[src/rtl/sample_frame_collector.sv]
// Collects a serial signed sample stream into NUM_INPUT-wide frames, zero padded on early close.
// Valid/ready on both sides; a frame is presented one cycle after its closing sample is accepted.
module sample_frame_collector #(
    parameter int NUM_INPUT = 4,
    parameter int WIDTH_IN  = 16
) (
    input  logic                       clk,
    input  logic                       rst,
    input  logic                       s_valid,
    output logic                       s_ready,
    input  logic signed [WIDTH_IN-1:0] s_data,
    input  logic                       s_last,
    output logic                       m_valid,
    input  logic                       m_ready,
    output logic signed [WIDTH_IN-1:0] m_data [NUM_INPUT],
    output logic [$clog2(NUM_INPUT+1)-1:0] m_count
);

    localparam int IDX_W = (NUM_INPUT > 1) ? $clog2(NUM_INPUT) : 1;
    localparam int CNT_W = $clog2(NUM_INPUT + 1);
    localparam logic [IDX_W-1:0] LAST_IDX = IDX_W'(NUM_INPUT - 1);

    if (NUM_INPUT < 1 || WIDTH_IN <= 0) begin : g_bad_params
        $error("sample_frame_collector: NUM_INPUT must be >= 1 and WIDTH_IN > 0");
    end

    typedef enum logic {FILL, FULL} state_t;

    state_t                      state, state_nxt;
    logic [IDX_W-1:0]            idx, idx_nxt;
    logic [CNT_W-1:0]            count, count_nxt;
    logic signed [WIDTH_IN-1:0]  slot     [NUM_INPUT];
    logic signed [WIDTH_IN-1:0]  slot_nxt [NUM_INPUT];

    logic accept;
    logic handoff;
    logic closing;

    assign s_ready = !rst && ((state == FILL) || m_ready);
    assign m_valid = (state == FULL);
    assign accept  = s_valid && s_ready;
    assign handoff = m_valid && m_ready;
    // idx is always 0 while FULL, so this also covers the handoff+accept restart.
    assign closing = accept && (s_last || (idx == LAST_IDX));

    assign m_data  = slot;
    assign m_count = count;

    always_comb begin
        state_nxt = state;
        idx_nxt   = idx;
        count_nxt = count;
        slot_nxt  = slot;
        case (state)
            FILL: begin
                if (accept) begin
                    slot_nxt[idx] = s_data;
                    if (closing) begin
                        state_nxt = FULL;
                        count_nxt = CNT_W'(idx) + CNT_W'(1);
                        idx_nxt   = '0;
                    end else begin
                        idx_nxt = idx + IDX_W'(1);
                    end
                end
            end
            FULL: begin
                if (handoff) begin
                    for (int i = 0; i < NUM_INPUT; i++) slot_nxt[i] = '0;
                    state_nxt = FILL;
                    count_nxt = '0;
                    idx_nxt   = '0;
                    // Old frame leaves and the new one starts in slot 0 in the same cycle.
                    if (accept) begin
                        slot_nxt[0] = s_data;
                        if (closing) begin
                            state_nxt = FULL;
                            count_nxt = CNT_W'(1);
                        end else begin
                            idx_nxt = IDX_W'(1);
                        end
                    end
                end
            end
            default: state_nxt = FILL;
        endcase
    end

    always_ff @(posedge clk) begin
        if (rst) begin
            state <= FILL;
            idx   <= '0;
            count <= '0;
            for (int i = 0; i < NUM_INPUT; i++) slot[i] <= '0;
        end else begin
            state <= state_nxt;
            idx   <= idx_nxt;
            count <= count_nxt;
            slot  <= slot_nxt;
        end
    end

endmodule

[config.mk]
export PLATFORM = ihp-sg13g2
export DESIGN_NAME = sample_frame_collector
export DESIGN_NICKNAME = d
export VERILOG_FILES = /design/src/rtl/sample_frame_collector.sv
export SDC_FILE = /design/constraint.sdc
export NUM_CORES = 1
export LEC_CHECK = 0
export ABC_CLOCK_PERIOD_IN_PS = 3200
export BUFFER_PORTS_ARGS = -buffer_cell sg13g2_buf_2
export CAP_MARGIN = 40
export CORE_UTILIZATION = 50
export DETAILED_ROUTE_END_ITERATION = 12
export GPL_TIMING_DRIVEN = 0
export PLACE_DENSITY = 0.85
export SLEW_MARGIN = 0
export SYNTH_ARGS = -nofsm -noshare
export SYNTH_HDL_FRONTEND = slang
export SYNTH_SLANG_ARGS = --single-unit
[constraint.sdc]
create_clock -name clk -period 3.2 [get_ports clk]
set_clock_uncertainty 0.05 [all_clocks]
set_input_delay 0.16 -clock clk [delete_from_list [all_inputs] [get_ports clk]]
set_output_delay 0.16 -clock clk [all_outputs]
set_load 0.02 [all_outputs]
==> flow_metrics.env, run 1 <==
export IMPL_outcome="finished, violations left"
export IMPL_violations="fanout limit"
export IMPL_muxShareOfSynthArea_pct=5.156
export IMPL_drv_fanout=1
export IMPL_gp_congestion=0.5322
export IMPL_die_width_um=144.4
export IMPL_crit_arrival_ps=1780
export IMPL_yosys_area_top_type="dfrbpq_1"
export IMPL_critical_path_startpoint="m_valid"
export IMPL_viasPerCell=5.368
export IMPL_grt_overflow_total=0
export IMPL_synth_compound_area_share_pct=9.736
export IMPL_synth_seq_cells=70
export IMPL_fin_crit_ps=1609
export IMPL_period_share_pct=50.28
export IMPL_path_buf_inv=6
export IMPL_dieArea_sq_um=20850
export IMPL_grt_util_all_layers_pct=9.440
export IMPL_fin_hold_ws_ps=75.30
export IMPL_h_tree_depth=4
export IMPL_synth_comb_area_leader="simple AND/OR/NAND/NOR gates"
export IMPL_syn_avg_cell_area_sq_um=18.18
export IMPL_clock_latency_ps=340
export IMPL_synth_ff_type="dfrbpq_1"
export IMPL_seq_area_frac_synth_pct=57.33
export IMPL_grt_max_degree=17
export IMPL_synthSimpleGateAreaFrac_pct=23.17
export IMPL_area_growth_pct=36.64
export IMPL_finalSetupTns_ps=0
export IMPL_ir_drop_mv=3.797
export IMPL_num_rows=28
export IMPL_numCtsBuffers=17
export IMPL_dpl_cell_count=507
export IMPL_critPathTopFamily="buffers and inverters"
export IMPL_coreArea_sq_um=11530
export IMPL_p_total_w=0.001988
export IMPL_drv_cap=0
export IMPL_synth_xor_area_share_pct=0.2426
export IMPL_final_cells=552
export IMPL_fin_util_pct=70.88
export IMPL_crit_top_cell="buf_1"
export IMPL_max_stage_delay_ps=220
export IMPL_drtIter0Drc=229
export IMPL_clock_sinks=70
export IMPL_path_cells="buf_2 > buf_1 > nand2_1 > buf_2 > buf_1 > buf_1 > buf_1 > nand3_1 > a21oi_2"
export IMPL_p_leak_nw=266.1
export IMPL_hp_start="rst"
export IMPL_pin_count=90
export IMPL_n_antenna_cell=0
export IMPL_dr_pass1_iters=4
export IMPL_synth_top_cell_area_share_pct=57.33
export IMPL_crit_fanout=8
export IMPL_tap_cells=0
export IMPL_drt_wl_total_um=13980
export IMPL_start_util_pct=51.87
export IMPL_critPathCaptureType="flip-flop"
export IMPL_nFillCells=527
export IMPL_yosysMostFrequentCell="dfrbpq_1"
export IMPL_start_kind="flip-flop"
export IMPL_required_ps=3370
export IMPL_synthTopCellsByCount="dfrbpq_1, nand2_1, nand3_1"
export IMPL_syn_inst=329
export IMPL_dpl_hpwl_um=10740
export IMPL_grt_pass1_wl_um=21770
export IMPL_vias=2963
export IMPL_ant_nets=0
export IMPL_drc=0
export IMPL_synth_distinct_cells=27
export IMPL_antenna_found_initial=0
export IMPL_nNetsFinal=565
export IMPL_critical_path_class="reg -> reg"
export IMPL_cts_tree="done"
export IMPL_cts_setup_buffers=0
export IMPL_slowest_stage="dfrbpq_1"
export IMPL_synth_area_top_cells="dfrbpq_1, nand2_1, nand3_1, mux2_1, a21oi_1"
export IMPL_hold_path_class="in -> reg"
export IMPL_reg2reg_from="m_valid"
export IMPL_p_per_area_nw_per_um2=243.2
export IMPL_yosysWarningCount=1
export IMPL_port_buffers=88
export IMPL_synth_area_sq_um=5982
export IMPL_die_h_um=144.4
export IMPL_finalSetupViolCount=0
export IMPL_slew_viol_final=0
export IMPL_finalHoldViolCount=0
export IMPL_reg2reg_setup_slack_ps=1590
export IMPL_drive_above_1_share_pct=25.54
export IMPL_grt_pass1_vias=3043
export IMPL_ctsRootBufferMaster="buf_4"
export IMPL_relSlewSlack_pct=85.31
export IMPL_wl_per_cell_um=25.32
export IMPL_worst_pin_slew_ps=368.2
export IMPL_max_freq_mhz=621.5
export IMPL_rsz0062_at_grt="false"
export IMPL_clockBufferDepth=2
export IMPL_clk_pin_slew_ps=30
==> worst min-delay path: cells and delay by family <==
family / cells / cell delay (ps)
buffers and inverters: 1 / 60
AOI/OAI and AO/OA: 2 / 150
and+or+nand+nor: 1 / 70
==> layout by cell type, fill, tap and decap left out, types with 2 or more instances in the layout <==
cell type	netlist	final
nand2b_1	2	2
nand3b_1	2	2
or4_1	3	3
nor3_2	2	2
and2_1	16	16
nand3_1	37	37
a21oi_2	11	11
nand2_2	11	11
nor2b_1	19	19
o21ai_1	16	16
buf_8	3	19
a21oi_1	28	28
nor2_1	4	4
nand2_1	56	56
buf_2	7	95
dlygate4sd3_1	0	18
mux2_1	17	17
buf_1	15	36
dfrbpq_1	70	70
inv_1	2	12
tiehi	1	70
==> flip-flops by register name (all words and copies together), names as in the netlist <==
signal	flops
idx	2
m_data	64
m_count	3
m_valid	1
==> logic make-up after synthesis <==
logic type | count (synthesis)
XOR/XNOR | 1
buffers and inverters | 27
multiplexers | 17
AND/OR/NAND/NOR | 156
other | 1
flip-flops | 70
AO/OA/AOI/OAI | 57
==> path summary, 6_finish.rpt <==
| kind | endpoint | cells past startpoint |
|---|---|---|
| setup / recovery | m_data[17] | 9 |
| hold / removal | m_data[33] | 4 |
| setup reg to reg | m_data[17] | 9 |
| hold reg to reg | m_data[36] | 2 |
==> metrics by stage <==
stage	cell area (sq um)	setup slack [ps]
5_1_grt	8174	1447
4_1_cts	8174	1606
3_3_place_gp	7281	1989
3_5_place_dp	7434	1617
2_1_floorplan	6483	2123
6_report	8174	1591
==> layer usage <==
metal | vias up | GRT usage, % | routed length, um
Metal5 | - | 0 | 0
Metal4 | 0 | 0 | 329
Metal3 | 70 | 14.22 | 5963
Metal2 | 1355 | 24.87 | 7682
Metal1 | 1538 | - | -
==> power by group <==
group,internal (W),switching [W],total [W]
clock network,0.000386,0.000248,0.000634
registers,0.00121,0.00000614,0.00121
logic,0.0000624,0.0000771,0.000140
total,0.00166,0.000331,0.00199
==> final cells by class <==
cell class                      count  area (sq um)  area share, %
Timing Repair Buffer              127          1245          15.23
Clock buffer                       17         391.9          4.795
Sequential cell                    70          3429          41.95
Inverter                            2         10.89         0.1332
Tie cell                           70         508.0          6.215
Buffer                             25         243.1          2.974
Multi-Input combinational cell    231          2292          28.04
Clock inverter                     10         54.43         0.6659
==> what timing repair did <==
item                       CTS  global route
setup endpoints to repair    0             0
hold endpoints to repair    47             0
hold buffers                18             0
resized for setup            0             0
(Power assumes the default switching activity.)
==> run 2: changes to the inputs <==
- ABC_AREA: unset -> 1
- ABC_CLOCK_PERIOD_IN_PS: 3200 -> 1400
- CORE_UTILIZATION: 50 -> 49
- PLACE_DENSITY: 0.85 -> 0.86
- clock period: 3.2 -> 1.4 ns (I/O delays scaled with it)
==> run 2 against run 1 <==
The flow still finishes with violations (fanout limit). Via count grew 17%. Register-to-register slack lost 1500 ps. Combinational power rose to 3.1 times the previous value. Sequential share of layout area is 1.7 points lower. Critical path type unchanged. Highest routed layer is now Metal5.
==> flow_metrics.env, run 2 <==
export IMPL_yosysMostFrequentCell="nand2_1"
export IMPL_yosysWarningCount=1
export IMPL_coreArea_sq_um=12210
export IMPL_viasPerCell=5.796
export IMPL_grt_util_all_layers_pct=10.16
export IMPL_slowest_stage="dfrbpq_1"
export IMPL_synth_seq_cells=70
export IMPL_clk_pin_slew_ps=30
export IMPL_max_stage_delay_ps=190
export IMPL_pin_count=90
export IMPL_drive_above_1_share_pct=29.98
export IMPL_port_buffers=88
export IMPL_crit_path_end="m_data[4]"
export IMPL_wl_per_cell_um=26.50
export IMPL_vias=3460
export IMPL_start_util_pct=50.10
export IMPL_tap_cells=0
export IMPL_num_rows=29
export IMPL_nNetsFinal=610
export IMPL_dpl_cell_count=541
export IMPL_yosys_area_top_type="dfrbpq_1"
export IMPL_h_tree_depth=4
export IMPL_mostFrequentLayoutCells="buf_2, nand2_1, dfrbpq_1, tiehi, nand3_1"
export IMPL_p_per_area_nw_per_um2=549.8
export IMPL_reg2reg_from="m_valid"
export IMPL_syn_avg_cell_area_sq_um=16.90
export IMPL_drt_metal2_wl_um=8341
export IMPL_dr_wl_metal3_um=5978
export IMPL_largest_reg_flops=64
export IMPL_required_ps=1550
export IMPL_clockBufferDepth=2
export IMPL_drt_wl_total_um=15820
export IMPL_synthTopCellsByCount="nand2_1, dfrbpq_1, nand3_1"
export IMPL_path_cells="buf_8 > nand2_2 > nand3_1 > buf_4 > nor2_2 > buf_8 > buf_8 > buf_2 > buf_4 > nand3_1 > a21oi_2"
export IMPL_critical_path_startpoint="m_valid"
export IMPL_cts_tree="done"
export IMPL_finalSetupViolCount=0
export IMPL_grt_max_degree=17
export IMPL_metal4_length_um=1444
export IMPL_drc=0
export IMPL_ir_drop_mv=7.795
export IMPL_relSlewSlack_pct=88.78
export IMPL_antenna_found_initial=0
export IMPL_violations="fanout limit"
export IMPL_drtIter0Drc=451
export IMPL_crit_fanout=8
export IMPL_crit_arrival_ps=1490
export IMPL_die_h_um=146.7
export IMPL_numCtsBuffers=17
export IMPL_clock_sinks=70
export IMPL_layout_commonest_cell="buf_2"
export IMPL_worst_pin_slew_ps=281.4
export IMPL_hp_start="rst"
export IMPL_critical_path_class="reg -> reg"
export IMPL_die_width_um=146.7
export IMPL_min_path_cells=4
export IMPL_grt_overflow_total=0
export IMPL_synth_ff_type="dfrbpq_1"
export IMPL_synth_distinct_cells=21
export IMPL_dpl_hpwl_um=11900
export IMPL_gp_congestion=0.4953
export IMPL_crit_top_cell="buf_8"
export IMPL_max_freq_mhz=746.8
export IMPL_p_leak_nw=288.4
export IMPL_period_share_pct=95.64
export IMPL_syn_inst=362
export IMPL_outcome="finished, violations left"
export IMPL_slew_viol_final=0
export IMPL_drv_fanout=1
export IMPL_critPathCaptureType="flip-flop"
export IMPL_seq_area_frac_synth_pct=56.07
export IMPL_hold_path_class="in -> reg"
export IMPL_synth_area_top_cells="dfrbpq_1, nand2_1, nand3_1, a21oi_1, a21oi_2"
export IMPL_area_growth_pct=39.37
export IMPL_worstRegToRegCells=11
export IMPL_dr_pass1_iters=4
export IMPL_final_cells=597
export IMPL_fin_hold_ws_ps=102.3
export IMPL_fin_crit_ps=1339
export IMPL_grt_pass1_vias=3239
export IMPL_synth_top_cell_area_share_pct=56.07
export IMPL_dieArea_sq_um=21530
export IMPL_ctsRootBufferMaster="buf_4"
export IMPL_grt_pass1_wl_um=23870
export IMPL_clock_latency_ps=330
export IMPL_drv_cap=0
export IMPL_n_antenna_cell=0
export IMPL_ant_nets=0
export IMPL_reg2reg_setup_slack_ps=60
export IMPL_r2r_end="m_data[4]"
export IMPL_p_total_w=0.004686
export IMPL_finalHoldViolCount=0
export IMPL_start_kind="flip-flop"
export IMPL_synth_area_sq_um=6116
## run 2: power breakdown
part,switching [W],internal (W)
sequential,0.0000195,0.00278
combinational,0.000257,0.000181
clock,0.000570,0.000882
total,0.000846,0.00384
## run 2: cells by family after synthesis
| family | after synthesis | synth area share [%] |
|---|---|---|
| AOI/OAI and AO/OA | 71 | 11.69 |
| buffers and inverters | 33 | 5.755 |
| DFF | 70 | 56.07 |
| other | 1 | 0.1187 |
| and+or+nand+nor | 187 | 26.37 |
## run 2: cell type report
| class | count | area, sq um |
|---|---|---|
| buffer | 25 | 330.2 |
| inverter | 8 | 45.36 |
| sequential | 70 | 3429 |
| fill | 566 | 3683 |
| clock inverter | 10 | 54.43 |
| clock buffer | 17 | 391.9 |
| tie | 70 | 508.0 |
| timing repair buffer | 139 | 1410 |
| multi-input combinational | 258 | 2355 |
## run 2: worst min path at each step
stage | slack [ps] | endpoint
global placement | 150 | m_data[19]
CTS | 100 | m_data[41]
detailed placement | 140 | m_data[18]
finish | 100 | m_data[41]
global route | 130 | m_data[24]
floorplan | 130 | m_data[51]
## run 2: worst max-delay path: cells and delay by family, from the launching register on
kind / cells / cell delay [ps]
buffers and inverters: 6 / 570
flip-flops: 1 / 190
AND/OR/NAND/NOR: 4 / 310
AO/OA/AOI/OAI: 1 / 90
## run 2: per-layer routing
layer	vias up	track usage, %	part of all wire (%)
Metal1	1657	-	-
Metal2	1602	28.94	53
Metal3	194	13.33	38
Metal4	7	0.3861	9.1
Metal5	-	0	0.35
## run 2: per-stage QoR
step           TNS [ps]  util (%)  worst slack, ps  area, sq um
6_report              0     69.83            60.99         8524
5_1_grt          -8.396     69.83           -4.389         8524
4_1_cts               0     68.56            1.545         8370
3_5_place_dp      -3496     62.05           -175.7         7575
3_3_place_gp          0     60.75            203.4         7415
2_1_floorplan         0         -            259.2         6617
## run 2: repair_timing
action                                 4_1_cts  5_1_grt
pin swaps                                    0        8
endpoints found under the hold margin       66        0
gates resized for setup                      9       16
hold buffers                                20        0
setup endpoints to repair                   35       50
setup buffers                                0        9
cloned                                       0        0
